<file path="src/rtl/seg7_pkg.sv">
// Shared types and segment encoding for the serial 7-segment display driver.
package seg7_pkg;
  typedef enum logic [1:0] {IDLE, LOAD, SHIFT, LATCH} state_e;

  localparam logic [7:0] SEG_BLANK = 8'hFF;

  // Active-low {dp,g,f,e,d,c,b,a}; dp is left off here and applied by the encoder.
  function automatic logic [7:0] hex_to_seg(input logic [3:0] h);
    case (h)
      4'h0: hex_to_seg = 8'hC0;
      4'h1: hex_to_seg = 8'hF9;
      4'h2: hex_to_seg = 8'hA4;
      4'h3: hex_to_seg = 8'hB0;
      4'h4: hex_to_seg = 8'h99;
      4'h5: hex_to_seg = 8'h92;
      4'h6: hex_to_seg = 8'h82;
      4'h7: hex_to_seg = 8'hF8;
      4'h8: hex_to_seg = 8'h80;
      4'h9: hex_to_seg = 8'h90;
      4'hA: hex_to_seg = 8'h88;
      4'hB: hex_to_seg = 8'h83;
      4'hC: hex_to_seg = 8'hC6;
      4'hD: hex_to_seg = 8'hA1;
      4'hE: hex_to_seg = 8'h86;
      default: hex_to_seg = 8'h8E;
    endcase
  endfunction
endpackage

</file>
<file path="src/rtl/seg7_digit_encoder.sv">
// One digit: hex + decimal point + blank -> active-low segment byte.
module seg7_digit_encoder
  import seg7_pkg::*;
(
  input  logic [3:0] hex,
  input  logic       point,
  input  logic       blank,
  output logic [7:0] seg
);
  always_comb begin
    seg = hex_to_seg(hex);
    if (point) seg[7] = 1'b0;
    if (blank) seg = SEG_BLANK;
  end
endmodule

</file>
<file path="src/rtl/seg7_serial_driver.sv">
// Serial driver for a chained shift-register 7-segment display: snapshot, encode,
// shift out MSB (leftmost digit dp) first, then pulse the latch line.
module seg7_serial_driver
  import seg7_pkg::*;
#(
  parameter int DIGITS       = 8,
  parameter int CLK_DIV      = 2,
  parameter int REFRESH_BITS = 21,
  parameter int FLASH_BITS   = 24
) (
  input  logic                  clk,
  input  logic                  rst,
  input  logic                  start,
  input  logic [4*DIGITS-1:0]   hexs,
  input  logic [DIGITS-1:0]     point,
  input  logic [DIGITS-1:0]     les,
  input  logic                  flash_en,
  input  logic                  lz_blank,
  output logic                  busy,
  output logic                  done,
  output logic                  seg_clk,
  output logic                  seg_sout,
  output logic                  seg_pen,
  output logic                  seg_clrn
);
  localparam int NBITS = 8 * DIGITS;
  localparam int BIT_W = $clog2(NBITS);
  localparam int DIV_W = (CLK_DIV > 1) ? $clog2(CLK_DIV) : 1;

  state_e                  state_q, state_d;
  logic                    pending_q, pending_d, half_q, half_d;
  logic [DIV_W-1:0]        div_q, div_d;
  logic [BIT_W-1:0]        bit_q, bit_d;
  logic [NBITS-1:0]        shreg_q, shreg_d;
  logic                    busy_q, busy_d, done_q, done_d;
  logic                    seg_clk_q, seg_clk_d, seg_sout_q, seg_sout_d;
  logic                    seg_pen_q, seg_pen_d, seg_clrn_q;
  logic [FLASH_BITS-1:0]   flash_q, flash_d;
  logic                    refresh_tick, req, flash_phase;
  logic [DIGITS-1:0]       lz_mask, blank;
  logic [DIGITS-1:0][7:0]  enc;

  generate
    if (REFRESH_BITS > 0) begin : g_refresh
      logic [REFRESH_BITS-1:0] refresh_q, refresh_d;
      assign refresh_d    = refresh_q + 1'b1;
      assign refresh_tick = &refresh_q;
      always_ff @(posedge clk or posedge rst) begin
        if (rst) refresh_q <= '0;
        else     refresh_q <= refresh_d;
      end
    end else begin : g_no_refresh
      assign refresh_tick = 1'b0;
    end
  endgenerate

  assign flash_d     = flash_q + 1'b1;
  assign flash_phase = flash_q[FLASH_BITS-1];

  // A digit is LZ-blanked only if it and every digit to its left are zero.
  always_comb begin
    logic above_zero;
    above_zero = 1'b1;
    lz_mask    = '0;
    for (int i = DIGITS - 1; i >= 0; i--) begin
      above_zero = above_zero & (hexs[4*i +: 4] == 4'h0);
      if (i != 0) lz_mask[i] = lz_blank & above_zero;
    end
    blank = lz_mask | ({DIGITS{flash_en & flash_phase}} & les);
  end

  for (genvar i = 0; i < DIGITS; i++) begin : g_digit
    seg7_digit_encoder u_enc (
      .hex   (hexs[4*i +: 4]),
      .point (point[i]),
      .blank (blank[i]),
      .seg   (enc[i])
    );
  end

  assign req = start | refresh_tick;

  always_comb begin
    state_d    = state_q;
    pending_d  = pending_q;
    half_d     = half_q;
    div_d      = div_q;
    bit_d      = bit_q;
    shreg_d    = shreg_q;
    busy_d     = busy_q;
    done_d     = 1'b0;
    seg_clk_d  = seg_clk_q;
    seg_sout_d = seg_sout_q;
    seg_pen_d  = seg_pen_q;
    case (state_q)
      IDLE: if (req) begin
        state_d = LOAD;
        busy_d  = 1'b1;
      end
      LOAD: begin
        if (req) pending_d = 1'b1;
        state_d    = SHIFT;
        shreg_d    = enc << 1;
        seg_sout_d = enc[DIGITS-1][7];
        seg_clk_d  = 1'b0;
        seg_pen_d  = 1'b0;
        div_d      = '0;
        half_d     = 1'b0;
        bit_d      = '0;
      end
      SHIFT: begin
        if (req) pending_d = 1'b1;
        if (div_q == DIV_W'(CLK_DIV - 1)) begin
          div_d = '0;
          if (!half_q) begin
            half_d    = 1'b1;
            seg_clk_d = 1'b1;
          end else if (bit_q == BIT_W'(NBITS - 1)) begin
            state_d    = LATCH;
            seg_pen_d  = 1'b1;
            seg_sout_d = 1'b1;
            done_d     = 1'b1;
          end else begin
            half_d     = 1'b0;
            bit_d      = bit_q + 1'b1;
            seg_clk_d  = 1'b0;
            seg_sout_d = shreg_q[NBITS-1];
            shreg_d    = shreg_q << 1;
          end
        end else begin
          div_d = div_q + 1'b1;
        end
      end
      default: begin
        // A request arriving in the latch cycle is folded into the pending slot.
        if (pending_q || req) begin
          state_d   = LOAD;
          pending_d = 1'b0;
        end else begin
          state_d = IDLE;
          busy_d  = 1'b0;
        end
      end
    endcase
  end

  always_ff @(posedge clk or posedge rst) begin
    if (rst) begin
      state_q    <= IDLE;
      pending_q  <= 1'b0;
      half_q     <= 1'b0;
      div_q      <= '0;
      bit_q      <= '0;
      shreg_q    <= '0;
      busy_q     <= 1'b0;
      done_q     <= 1'b0;
      seg_clk_q  <= 1'b1;
      seg_sout_q <= 1'b1;
      seg_pen_q  <= 1'b0;
      seg_clrn_q <= 1'b0;
      flash_q    <= '0;
    end else begin
      state_q    <= state_d;
      pending_q  <= pending_d;
      half_q     <= half_d;
      div_q      <= div_d;
      bit_q      <= bit_d;
      shreg_q    <= shreg_d;
      busy_q     <= busy_d;
      done_q     <= done_d;
      seg_clk_q  <= seg_clk_d;
      seg_sout_q <= seg_sout_d;
      seg_pen_q  <= seg_pen_d;
      seg_clrn_q <= 1'b1;
      flash_q    <= flash_d;
    end
  end

  assign busy     = busy_q;
  assign done     = done_q;
  assign seg_clk  = seg_clk_q;
  assign seg_sout = seg_sout_q;
  assign seg_pen  = seg_pen_q;
  assign seg_clrn = seg_clrn_q;
endmodule

</file>
<file path="config.mk">
export PLATFORM = ihp-sg13g2
export DESIGN_NAME = seg7_serial_driver
export DESIGN_NICKNAME = d
export VERILOG_FILES = /design/src/rtl/seg7_pkg.sv /design/src/rtl/seg7_digit_encoder.sv /design/src/rtl/seg7_serial_driver.sv
export SDC_FILE = /design/constraint.sdc
export NUM_CORES = 1
export LEC_CHECK = 0
export ABC_AREA = 1
export BUFFER_PORTS_ARGS = -buffer_cell sg13g2_buf_2
export CAP_MARGIN = 10
export CORE_UTILIZATION = 60
export DETAILED_ROUTE_END_ITERATION = 16
export GPL_TIMING_DRIVEN = 0
export PLACE_DENSITY = 0.82
export SLEW_MARGIN = 40
export SYNTH_ARGS = -nofsm -noshare
export SYNTH_HDL_FRONTEND = slang
export SYNTH_SLANG_ARGS = --single-unit
</file>
<file path="constraint.sdc">
create_clock -name clk -period 3.3 [get_ports clk]
set_input_delay 0.495 -clock clk [delete_from_list [all_inputs] [get_ports clk]]
set_output_delay 0.495 -clock clk [all_outputs]
set_load 0.05 [all_outputs]
</file>
After elaboration in Yosys (flattened, before gate mapping)
Memory sizes are Yosys's and may differ from the RTL's.
Index checks and enable logic that the tools add are counted.
{"block": "word_totals", "inputBits": 53, "wordCells": 133, "memories": 8, "reg_bits": 126, "romBits": 896}
{"block": "op_classes", "add_sub_neg": 4, "n_eq_ne": 11, "bitwise_logic": 19, "reduce_logical": 21, "muxes": 56}
{"memory": "(no name shown)", "words": 16, "width": 7, "rd": 1, "rd_ports_with_merged_regs": 0, "write_ports": 0, "line": "seg7_pkg.sv:9", "rtl": "case (h)"}
{"memory": "(no name shown)", "words": 16, "width": 7, "rd": 1, "rd_ports_with_merged_regs": 0, "write_ports": 0, "line": "seg7_pkg.sv:9"}
{"memory": "(no name shown)", "words": 16, "width": 7, "rd": 1, "rd_ports_with_merged_regs": 0, "write_ports": 0, "line": "seg7_pkg.sv:9"}
{"memory": "(no name shown)", "words": 16, "width": 7, "rd": 1, "rd_ports_with_merged_regs": 0, "write_ports": 0, "line": "seg7_pkg.sv:9"}
{"memory": "(no name shown)", "words": 16, "width": 7, "rd": 1, "rd_ports_with_merged_regs": 0, "write_ports": 0, "line": "seg7_pkg.sv:9"}
{"memory": "(no name shown)", "words": 16, "width": 7, "rd": 1, "rd_ports_with_merged_regs": 0, "write_ports": 0, "line": "seg7_pkg.sv:9"}
{"memory": "2 more memories"}
{"operator": "$mux W64", "n": 3}
{"operator": "$pmux W64 S2", "n": 1}
{"operator": "$mux W8", "n": 8}
{"operator": "$logic_not A4 Y1", "n": 7}
{"operator": "$mux W1", "n": 28}
{"operator": "$add A24 B1 Y24 const B", "n": 1}
{"operator": "$add A21 B1 Y21 const B", "n": 1}
{"operator": "$reduce_and A21 Y1", "n": 1}
{"operator": "$mux W6", "n": 3}
{"operator": "$and A1 B1 Y1", "n": 14}
{"operator": "$pmux W1 S2", "n": 7}
{"operator": "$pmux W6 S2", "n": 1}
{"operator": "$reduce_and A3 Y1", "n": 4}
{"operator": "$reduce_and A4 Y1", "n": 3}
{"operator": "$ne A2 B2 Y1 const B", "n": 5}
{"operator": "$and A8 B8 Y8", "n": 1}
{"operator": "$mux W2", "n": 4}
{"operator": "$or A8 B8 Y8", "n": 1}
{"operator": "$add A6 B1 Y6 const B", "n": 1}
{"operator": "$eq A6 B6 Y1 const B", "n": 1}
{"operator": "$pmux W2 S3", "n": 1}
{"operator": "$ne A2 B1 Y1 const B", "n": 2}
{"operator": "$reduce_bool A2 Y1", "n": 2}
{"operator": "$ne A3 B3 Y1 const B", "n": 1}
{"operator": "9 further kinds", "n": 10}

Depth between registers and ports, before layout
Gate-level depths: netlist of run 1.
{"block": "logic_depth", "word_depth": 11, "ltp_mapped": 17, "mapped_depth_nobuf": 17}

Modules after synthesis
From an unflattened synthesis of run 1, not the netlist that was laid out.
{"block": "unflattened", "cells_unflattened": 993, "area_unflattened_um2": 13580.7}
{"module": "seg7_serial_driver", "cells_per_inst": 666, "area_each_um2": 10637.8, "seq_area_each_um2": 6123.6, "instances": 1}
{"module": "seg7_digit_encoder at g_digit[0].u_enc ...", "cells_per_inst": 41, "area_each_um2": 362.9, "seq_area_each_um2": 0.0, "instances": 6}
{"module": "seg7_digit_encoder at g_digit[7].u_enc", "cells_per_inst": 44, "area_each_um2": 426.4, "seq_area_each_um2": 0.0, "instances": 1}
{"module": "seg7_digit_encoder at g_digit[1].u_enc", "cells_per_inst": 37, "area_each_um2": 339.3, "seq_area_each_um2": 0.0, "instances": 1}

Least setup slack after synthesis of run 1
Ideal clock, no wire load.
{"block": "synth_path", "path_type": "reg-to-reg", "from": "register g_refresh.refresh_q[2]", "to": "register state_q[0]", "path_stages_with_launch": 15, "arrival_ps": 1871, "t_required_ps": 3182, "setup_time_ps": 118, "period_less_slack_ps": 1989, "path_slack_ps": 1311, "path_cell_list": "dfrbpq_1 inv_8 nor3_2 nand4_1 nor3_2 nand4_1 nor3_2 nand4_1 nor3_2 nand3_1 nand2_2 inv_2 nand2_2 nand2_2 nor2_2"}
{"block": "synth_via", "elab_chain_len": 5, "word_cells_on_any_way": 7, "cone_classes": "eq/ne: 1; mux: 2; bitwise: 1; reduce/logical: 3"}
{"element": "start, declared", "line": "seg7_serial_driver.sv:45", "rtl": "logic [REFRESH_BITS-1:0] refresh_q, refresh_d;"}
{"element": "start signal, assigned", "line": "seg7_serial_driver.sv:50", "rtl": "else refresh_q <= refresh_d;"}
{"element": "$reduce_and A21 Y1 *", "line": "seg7_serial_driver.sv:47", "rtl": "assign refresh_tick = &refresh_q;"}
{"element": "$or A1 B1 Y1 *", "line": "seg7_serial_driver.sv:81", "rtl": "assign req = start | refresh_tick;"}
{"element": "$logic_or A1 B1 Y1", "line": "seg7_serial_driver.sv:136", "rtl": "if (pending_q || req) begin"}
{"element": "$mux W1", "line": "seg7_serial_driver.sv:136"}
{"element": "$pmux W2 S3", "line": "seg7_serial_driver.sv:95", "rtl": "case (state_q)"}
{"element": "end signal, assigned", "line": "seg7_serial_driver.sv:163", "rtl": "state_q <= state_d;"}
{"element": "end, declared", "line": "seg7_serial_driver.sv:30", "rtl": "state_e state_q, state_d;"}
Every way passes the cells marked *; elsewhere a longest branch is shown, timed or not.
A chain may end at the register's enable or synchronous reset.

Final worst setup path of run 1
{"block": "layout_path", "from": "register flash_q[0]", "to": "register flash_q[23]"}
{"block": "layout_via", "elab_chain_len": 1}
{"element": "start, declared", "line": "seg7_serial_driver.sv:38", "rtl": "logic [FLASH_BITS-1:0] flash_q, flash_d;"}
{"element": "start signal, assigned", "line": "seg7_serial_driver.sv:175", "rtl": "flash_q <= flash_d;"}
{"element": "$add A24 B1 Y24", "line": "seg7_serial_driver.sv:57", "rtl": "assign flash_d = flash_q + 1'b1;"}
{"element": "net flash_d[23]", "line": "seg7_serial_driver.sv:38"}
The timed path passes the listed nets, and every way through them passes these cells.

==> flow_summary.toml, run 1 <==
[logic_synthesis]
synth_cell_types = 29
ys_seq_elements = 125
syn_area_per_cell_um2 = 14.5
yosys-top-cells-area = "dfrbpq_1 49%, o21ai_1 6.2%, inv_1 6.0%, nand2_1 4.8%, nor2_1 4.5%"
yosys_warnings = 1
synth_top_cell_area_share_pct = 48.8
yosysTopAreaCell = "dfrbpq_1"
synth_cells = 868
syn-num-nets = 921
syn_area_um2 = 12500
seq_area_frac_synth_pct = 48.8
synthFlopType = "dfrbpq_1"

[timing]
hold_violations = 0
fmax_mhz = 419
setup_viol = 0
tns_ns = 0
drv_fanout = 1
tightest_slew_ns = 0.513
relSlewSlack_pct = 79.5
rsz0062_at_grt = "no"
hold_slack_ns = 0.276
skew_ns = 0.00474
post-route-period-util_pct = 72.3
report.final.slew_viol_count = 0
fin_crit_ns = 2.39

[worst_setup_path]
worst_setup_path_start_kind = "flip-flop"
max_stage_delay_ns = 0.25
r2r_start = "flash_q[0]"
worstSetupPathType = "flip-flop to flip-flop"
path_cells = "nand2_2 > nor2b_2 > nand2_2 > nor2b_2 > nand3_1 > nor2b_2 > nand2_2 > nor2b_2 > nand4_1 > nor2b_2 > nand3_1 > nor3_2 > nand3_1 > nor3_2 > nand3_1 > nand2_1"
worstPathRequired_ns = 3.54
crit_top_cell = "nor2b_2"
worstPathMaxFanout = 4
cp-end-kind = "flip-flop"
worst-path-buf-inv = 0
startpoint = "flash_q[0]"
arrival_ns = 2.62
cp_slowest_cell = "nand3_1"
crit_family = "simple AND/OR/NAND/NOR gates"

[cells_and_area]
n_fill_cell = 909
final_util_pct = 73.4
area_delta_synth_final_pct = 17.9
diodes = 0
layout.nets = 1062
drive_gt1_share_pct = 11.2
seq_area_um2 = 6120
multi_input_area_um2 = 5310

[floorplanning]
die-width_um = 180
core_um2 = 20100
start_util_pct = 62.3
placementRows = 37
die_h_um = 180
tap-cell-count = 0
ioPinCount = 59
dieArea_um2 = 32300

[clock_network]
insertion_delay_ns = 0.36
cts_buffers = 49
clk_path_buf_depth = 3
clkTransAtPathRegs_ns = 0.02
post_cts_resized = 0
cts_tree = "built"
post-cts-setup-buffer-count = 0
cts_num_sinks = 125
hold_buffers = 0
htree_levels = 5
cts_root_buf = "buf_8"

[status]
status = "complete, but fails checks"
violations = "fanout limit"

[power_and_ir_drop]
clock_power_share_pct = 31.6
comb_power_share_pct = 25.0
vdd_drop_max_mv = 5.43
seq_power_share_pct = 43.4
internal-power_mw = 4.66
p_per_area_nw_per_um2 = 436
p_switching_mw = 1.80
p_leak_nw = 436
p_sw_share_pct = 27.8
power_mw = 6.46

[routing]
wl_metal4_um = 1060
vias = 6503
dr.pass1.iters = 5
drc = 0
routed.top_layer = "Metal5"
first_iter_violations = 429
drt_wl_total_um = 25200
wl_per_cell_um = 24.9
wirelength_metal2_um = 13000
routed-wl-metal3_um = 11100
avgViaCountPerCell = 6.44
ant_nets = 0

[global_route]
gr-total-overflow = 0
grt_usage_pct = 10.7
antenna_found_initial = 0
grt_max_degree = 17
grt_pass1_wl_um = 39700
grt_pass1_vias = 6329

[min_path]
min-delay-start = "flash_q[9]"
hold_class = "flip-flop to flip-flop"

[place]
dpl.hpwl_um = 18200
io_buffers = 40
place.gp.congestion = 0.501

[flow_run]
cap_viol_max_count = 0
-- cells in the mapped netlist, types with 7 or more instances --
| cell | number |
|---|---|
| a21o_1 | 7 |
| a21oi_1 | 55 |
| a221oi_1 | 32 |
| a22oi_1 | 20 |
| buf_1 | 42 |
| dfrbpq_1 | 125 |
| inv_1 | 139 |
| nand2_1 | 83 |
| nand2_2 | 8 |
| nand2b_1 | 11 |
| nand3_1 | 56 |
| nand4_1 | 12 |
| nor2_1 | 78 |
| nor2b_1 | 18 |
| nor3_1 | 29 |
| nor4_1 | 7 |
| o21ai_1 | 86 |
| xnor2_1 | 20 |
| xor2_1 | 14 |
-- sequential cells by signal (all words and copies together) (netlist names) --
name	cells
bit_q	6
busy	1
div_q	1
done	1
flash_q	24
g_refresh.refresh_q	21
half_q	1
pending_q	1
seg_clk	1
seg_clrn	1
seg_pen	1
seg_sout	1
shreg_q	63
state_q	2
-- cell type report --
| class | count | share of cell area (%) |
|---|---|---|
| clock buffer | 49 | 10.2 |
| multi-input combinational | 557 | 35.9 |
| timing repair buffer | 90 | 4.91 |
| sequential | 125 | 41.4 |
| tie | 1 | 0.0491 |
| buffer | 42 | 2.06 |
| clock inverter | 3 | 0.110 |
| inverter | 143 | 5.39 |
-- final timing paths --
| path | endpoint | slack, ns | cells after the start |
|---|---|---|---|
| max | flash_q[23] | 0.91 | 16 |
| min | flash_q[9] | 0.28 | 1 |
| max reg2reg | flash_q[23] | 0.91 | 16 |
| min reg2reg | flash_q[9] | 0.28 | 1 |
| max in group asynchronous | flash_q[19] | 2.09 | 6 |
| min in group asynchronous | seg_clk | 0.66 | 4 |
-- worst reg2reg max path, delay by kind of cell, from the launching register on --
family / cells / stage delay (ns)
AND/OR/NAND/NOR: 16 / 2.04
flip-flops: 1 / 0.22
-- power by group through the flow --
stage / Clock [mW] / Combinational [mW] / Sequential [mW]
finish: 2.04 / 1.62 / 2.80
global placement: 0 / 1.42 / 2.82
floorplan: 0 / 1.02 / 2.81
global route: 2.11 / 1.81 / 2.83
CTS: 2.04 / 1.59 / 2.80
detailed placement: 0 / 1.56 / 2.82
-- cell usage in the layout, fill, tap and decap left out, drive strengths merged --
cell type  netlist  layout
or2              1       1
nand3           56      56
buf             42     181
a221oi          32      32
nor3            35      35
a21oi           55      55
tiehi            1       1
o21ai           86      86
nand4           12      12
xor2            14      14
a22oi           20      20
nand2           91      91
xnor2           20      20
and2             3       3
and3             1       1
nor2b           23      23
dfrbpq         125     125
a21o             7       7
nor2            79      79
nand2b          11      11
nor4             7       7
inv            143     146
nand3b           4       4
-- cell families after synthesis --
family / count (synthesis) / synth area share (%)
AO/OA/AOI/OAI: 200 / 16.3
XOR/XNOR: 34 / 3.93
buffers and inverters: 185 / 8.78
flip-flops: 125 / 48.8
other: 1 / 0.0579
AND/OR/NAND/NOR: 323 / 22.1
-- layer usage --
metal   vias to the layer above  track usage, %
Metal1                     3283               -
Metal2                     2987            27.0
Metal3                      231            16.9
Metal4                        2          0.0281
Metal5                        -               0
-- through the flow --
| step | setup slack, ns | instance area, um^2 | instances |
|---|---|---|---|
| after floorplan | 0.458 | 12500 | 868 |
| final | 0.915 | 14800 | 1010 |
| after global routing | 0.647 | 14800 | 1010 |
| after detailed placement | 0.798 | 13300 | 958 |
| after global placement | -0.308 | 12900 | 908 |
| after CTS | 0.913 | 14800 | 1010 |
No activity file was read; power rests on OpenSTA's default activity.
==> run 2: changes to the inputs <==
--- a/config.mk
+++ b/config.mk
@@ -8,10 +8,10 @@
 export ABC_AREA = 1
 export BUFFER_PORTS_ARGS = -buffer_cell sg13g2_buf_2
 export CAP_MARGIN = 10
-export CORE_UTILIZATION = 60
+export CORE_UTILIZATION = 54
 export DETAILED_ROUTE_END_ITERATION = 16
 export GPL_TIMING_DRIVEN = 0
-export PLACE_DENSITY = 0.82
+export PLACE_DENSITY = 0.78
 export SLEW_MARGIN = 40
 export SYNTH_ARGS = -nofsm -noshare
 export SYNTH_HDL_FRONTEND = slang
==> constraint.sdc (replaced) <==
create_clock -name clk -period 2.15 [get_ports clk]
set_input_delay 0.3225 -clock clk [delete_from_list [all_inputs] [get_ports clk]]
set_output_delay 0.3225 -clock clk [all_outputs]
set_load 0.05 [all_outputs]
==> flow_summary.toml, run 2 (synthesis gave the netlist of run 1 again) <==
[cells_and_area]
final_common_cell = "inv_1"
n_fill_cell = 1047
final_util_pct = 67.4
layout.nets = 1096
diodes = 0
area_delta_synth_final_pct = 20.1
layout_common_cells = "141 x inv_1, 123 x dfrbpq_1, 121 x buf_1"
top_register = "shreg_q"
reg_top3 = "shreg_q: 63 flops, flash_q: 24 flops, g_refresh.refresh_q: 21 flops"
drive_gt1_share_pct = 11.8
design_area_um2 = 15100
largest_reg_flops = 63

[clock_network]
cts_num_sinks = 125
cts_tree = "built"
clk_path_buf_depth = 3
hold_buffers = 0
cts_buffers = 49
htree_levels = 5
cts_root_buf = "buf_8"
clkTransAtPathRegs_ns = 0.02
insertion_delay_ns = 0.36

[worst_setup_path]
worstSetupPathType = "flip-flop to flip-flop"
cp-end-kind = "flip-flop"
crit_family = "simple AND/OR/NAND/NOR gates"
worstPathRequired_ns = 2.39
path_cells = "nand2_2 > nor3_2 > nand4_1 > nor3_2 > nand4_1 > nor3_2 > nand4_1 > buf_2 > nor3_2 > nand3_1 > nand2_2 > inv_2 > nand2_2 > nand2_2 > nor2_2"
worst-path-buf-inv = 2
worst_setup_path_start_kind = "flip-flop"
worstPathMaxFanout = 4
reg2reg_slack_ns = -0.01
cp_slowest_cell = "nor3_2"
arrival_ns = 2.40
max_stage_delay_ns = 0.22

[timing]
post-route-period-util_pct = 101
relSlewSlack_pct = 88.5
worst_slack_ns = -0.0144
drv_fanout = 1
setup_viol = 1
report.final.slew_viol_count = 0
fmax_mhz = 462
fin_crit_ns = 2.16
tightest_slew_ns = 0.288
tns_ns = -0.0144
skew_ns = 0.00651
hold_violations = 0

[floorplanning]
die-width_um = 187
start_util_pct = 56.1
tap-cell-count = 0
die_h_um = 187
core_um2 = 22400
ioPinCount = 59
dieArea_um2 = 35100
placementRows = 39

[status]
status = "complete, but fails checks"
violations = "fanout limit, setup timing"

[routing]
dr.pass1.iters = 4
wirelength_metal2_um = 13700
routed-wl-metal3_um = 11100
drc = 0
drt_wl_total_um = 26200
wl_metal4_um = 1380
vias = 6697
first_iter_violations = 484
wl_per_cell_um = 25.1
ant_nets = 0
avgViaCountPerCell = 6.41

[place]
io_buffers = 40
place.gp.congestion = 0.505
dpl_cell_area_um2 = 13300
dpl.hpwl_um = 18200

[flow_run]
cap_viol_max_count = 0

[power_and_ir_drop]
power_mw = 9.89
clock_power_share_pct = 31.4
p_per_area_nw_per_um2 = 656
comb_power_share_pct = 25.0
internal-power_mw = 7.17
p_sw_share_pct = 27.5
seq_power_share_pct = 43.6
p_switching_mw = 2.72
p_leak_nw = 565
vdd_drop_max_mv = 7.59

[global_route]
grt_pass1_vias = 6470
grt_usage_pct = 9.60
antenna_found_initial = 0
grt_max_degree = 17
grt_pass1_wl_um = 40200
gr-total-overflow = 0

[min_path]
hold_class = "input pin to flip-flop"
## run 2: per-layer routing
metal | global-route usage (%) | vias up | part of all wire, %
Metal1 | - | 3358 | -
Metal5 | 0 | - | 0.011
Metal3 | 15.1 | 240 | 42
Metal2 | 24.2 | 3097 | 52
Metal4 | 0.113 | 2 | 5.2
## run 2: worst paths after layout
| kind | start | cells past startpoint | to |
|---|---|---|---|
| max | g_refresh.refresh_q[1] | 15 | state_q[0] |
| max reg2reg | g_refresh.refresh_q[1] | 15 | state_q[0] |
| min reg2reg | g_refresh.refresh_q[0] | 1 | g_refresh.refresh_q[0] |
| min | point[7] | 3 | seg_sout |
| min in group asynchronous | rst | 4 | state_q[1] |
| max in group asynchronous | rst | 6 | g_refresh.refresh_q[17] |
## run 2: metrics by stage
| step | cells | setup slack (ns) | hold WS [ns] |
|---|---|---|---|
| CTS | 1017 | -0.00288 | 0.165 |
| global placement | 908 | -0.162 | 0.268 |
| finish | 1044 | -0.0144 | 0.187 |
| global route | 1044 | -0.125 | 0.172 |
| detailed placement | 958 | -0.212 | 0.270 |
| floorplan | 868 | 0.161 | 0.256 |
## run 2: tightest hold or removal path: stages
cell and delay, ns:
buf_2 0.06, a22oi_1 0.07, a21oi_1 0.06
## run 2: timing repair
action | CTS | global route
resized for setup | 2 | 6
pin swaps | 5 | 16
gates cloned | 0 | 0
setup buffers | 7 | 27
setup endpoints to repair | 40 | 56
## run 2: power groups by stage
stage / logic [mW] / clock network [mW] / registers (mW)
after global routing: 2.75 / 3.22 / 4.35
after detailed placement: 2.37 / 0 / 4.32
after floorplan: 1.57 / 0 / 4.30
after global placement: 2.18 / 0 / 4.32
final: 2.47 / 3.10 / 4.31
after CTS: 2.44 / 3.10 / 4.31
## run 2: layout make-up
cell class	instances	area, um^2	share of cell area [%]
Buffer	42	305	2.02
Clock buffer	49	1500	9.99
Clock inverter	3	16.3	0.108
Inverter	143	798	5.30
Multi-Input combinational cell	557	5320	35.3
Sequential cell	125	6130	40.7
Tie cell	1	7.26	0.0482
Timing Repair Buffer	124	982	6.52
==> run 3: changes to the inputs <==
--- a/config.mk
+++ b/config.mk
@@ -12,6 +12,8 @@
 export DETAILED_ROUTE_END_ITERATION = 16
 export GPL_TIMING_DRIVEN = 0
 export PLACE_DENSITY = 0.78
+export RECOVER_POWER = 25
+export REMOVE_ABC_BUFFERS = 1
 export SLEW_MARGIN = 40
 export SYNTH_ARGS = -nofsm -noshare
 export SYNTH_HDL_FRONTEND = slang
==> flow_summary.toml, run 3 (synthesis gave the netlist of run 1 again) <==
[worst_setup_path]
worst_setup_path_start_kind = "flip-flop"
crit_cells = 25
crit_top_cell = "buf_1"
reg2reg_slack_ns = 0.03
r2r_end = "flash_q[7]"
cp_slowest_cell = "dfrbpq_2"
worstPathRequired_ns = 2.39
arrival_ns = 2.36
r2r_start = "flash_q[1]"
worstPathMaxFanout = 2
cp-end-kind = "flip-flop"
crit_family = "buffers and inverters"
max_stage_delay_ns = 0.19
worstSetupPathType = "flip-flop to flip-flop"
worst-path-buf-inv = 19
reg2reg_depth = 25

[global_route]
grt_usage_pct = 8.75
grt_pass1_wl_um = 37400
gr-total-overflow = 0
grt_max_degree = 17
grt_pass1_vias = 6282
antenna_found_initial = 0

[timing]
post-route-period-util_pct = 98.4
relSlewSlack_pct = 90.0
tightest_slew_ns = 0.251
setup_viol = 0
report.final.slew_viol_count = 0
fin_crit_ns = 2.12
fmax_mhz = 473
skew_ns = 0.0153
drv_fanout = 1
rsz0062_at_grt = "yes"
hold_violations = 0

[floorplanning]
start_util_pct = 56.1
dieArea_um2 = 35100
die-width_um = 187
core_um2 = 22400
placementRows = 39
ioPinCount = 59
die_h_um = 187
tap-cell-count = 0

[cells_and_area]
diodes = 0
final_common_cell = "inv_1"
top_register = "shreg_q"
reg_top3 = "shreg_q: 63 flops, flash_q: 24 flops, g_refresh.refresh_q: 21 flops"
area_delta_synth_final_pct = 21.2
design_area_um2 = 15200
drive_gt1_share_pct = 15.2
largest_reg_flops = 63
layout_common_cells = "142 x inv_1, 123 x dfrbpq_1, 93 x buf_1"
layout.nets = 1097

[power_and_ir_drop]
comb_power_share_pct = 24.2
p_leak_nw = 556
clock_power_share_pct = 31.5
p_switching_mw = 2.53
internal-power_mw = 7.21
power_mw = 9.74
seq_power_share_pct = 44.2
vdd_drop_max_mv = 9.45
p_per_area_nw_per_um2 = 641
p_sw_share_pct = 26.0

[flow_run]
cap_viol_max_count = 0

[clock_network]
insertion_delay_ns = 0.37
clkTransAtPathRegs_ns = 0.02
cts_num_sinks = 125
cts_buffers = 49
cts_tree = "built"
htree_levels = 5
hold_buffers = 0
clk_path_buf_depth = 3
cts_root_buf = "buf_8"

[routing]
vias = 6362
routed.top_layer = "Metal4"
wl_per_cell_um = 22.7
wirelength_metal2_um = 12800
first_iter_violations = 390
ant_nets = 0
routed-wl-metal3_um = 10200
avgViaCountPerCell = 6.09
drc = 0
wl_metal4_um = 747
drt_wl_total_um = 23700
dr.pass1.iters = 5

[min_path]
min-delay-start = "point[7]"
min_to = "seg_sout"
hold_class = "input pin to flip-flop"
whs_path_depth = 3

[status]
status = "complete, but fails checks"
violations = "fanout limit"

[place]
dpl_cell_area_um2 = 13200
io_buffers = 58
dpl.hpwl_um = 16800
place.gp.congestion = 0.502
==> run 3: changes by cell type in the layout (fill, tap and decap cells not counted), moves of 3 or more <==
cell and delta:
buf_2 +22, nand2_1 -3, buf_4 +6, nand2_2 +3, nor2_1 -3, nor2_2 +3, buf_1 -28
==> run 3: metrics by stage <==
stage	instances	hold WS (ns)	TNS [ns]	util (%)	worst slack, ns
floorplan	826	0.256	-147.92	-	-1.38
global placement	884	0.267	-383.07	57.1	-3.38
detailed placement	947	0.272	-21.20	59.1	-0.636
CTS	1004	0.161	0	66.4	0.00695
global route	1045	0.172	-0.805	68.0	-0.144
finish	1045	0.184	0	68.0	0.0337
==> run 3: how the worst max path moves through the flow <==
stage	from	end	slack, ns
finish	flash_q[1]	flash_q[7]	0.03
global route	flash_q[1]	flash_q[7]	-0.14
CTS	g_refresh.refresh_q[0]	state_q[0]	0.007
detailed placement	state_q[1]	shreg_q[37]	-0.64
global placement	state_q[1]	shreg_q[24]	-3.38
floorplan	state_q[1]	shreg_q[21]	-1.38
==> run 3: cell type report <==
cell class / count / area [um^2]
clock inverter: 3 / 16.3
clock buffer: 49 / 1500
multi-input combinational: 557 / 5360
tie: 1 / 7.26
inverter: 143 / 797
sequential: 125 / 6130
fill: 1056 / 7160
timing repair buffer: 167 / 1390
==> run 3: worst reg2reg max path: stages (launching register included) <==
cell	delay [ns]
dfrbpq_2	0.19
nand2_2	0.07
nor2b_2	0.08
nand2_2	0.07
nor2b_2	0.06
nand3_1	0.13
buf_1	0.10
buf_1	0.06
buf_1	0.06
buf_1	0.07
buf_1	0.07
buf_1	0.07
buf_1	0.07
buf_1	0.08
buf_1	0.07
buf_1	0.06
buf_1	0.06
buf_1	0.06
buf_1	0.07
buf_1	0.06
buf_1	0.07
buf_1	0.07
buf_1	0.07
buf_1	0.08
buf_1	0.08
xnor2_1	0.09
==> run 3: routing by layer <==
metal / global-route usage (%) / vias up
Metal3: 14.2 / 138
Metal4: 0.0879 / 0
Metal2: 21.5 / 2861
Metal5: 0 / -
Metal1: - / 3363
==> run 3: power by group through the flow <==
stage	Clock, mW	Sequential, mW	Combinational (mW)
detailed placement	0	4.32	2.21
floorplan	0	4.31	1.51
global placement	0	4.33	2.02
global route	3.20	4.35	2.66
CTS	3.08	4.30	2.29
finish	3.07	4.31	2.36
==> run 3: what timing repair did <==
item	in CTS	in global routing
gates resized for setup	20	14
pin swaps	5	20
endpoints found under the setup margin	68	46
setup buffers	6	41
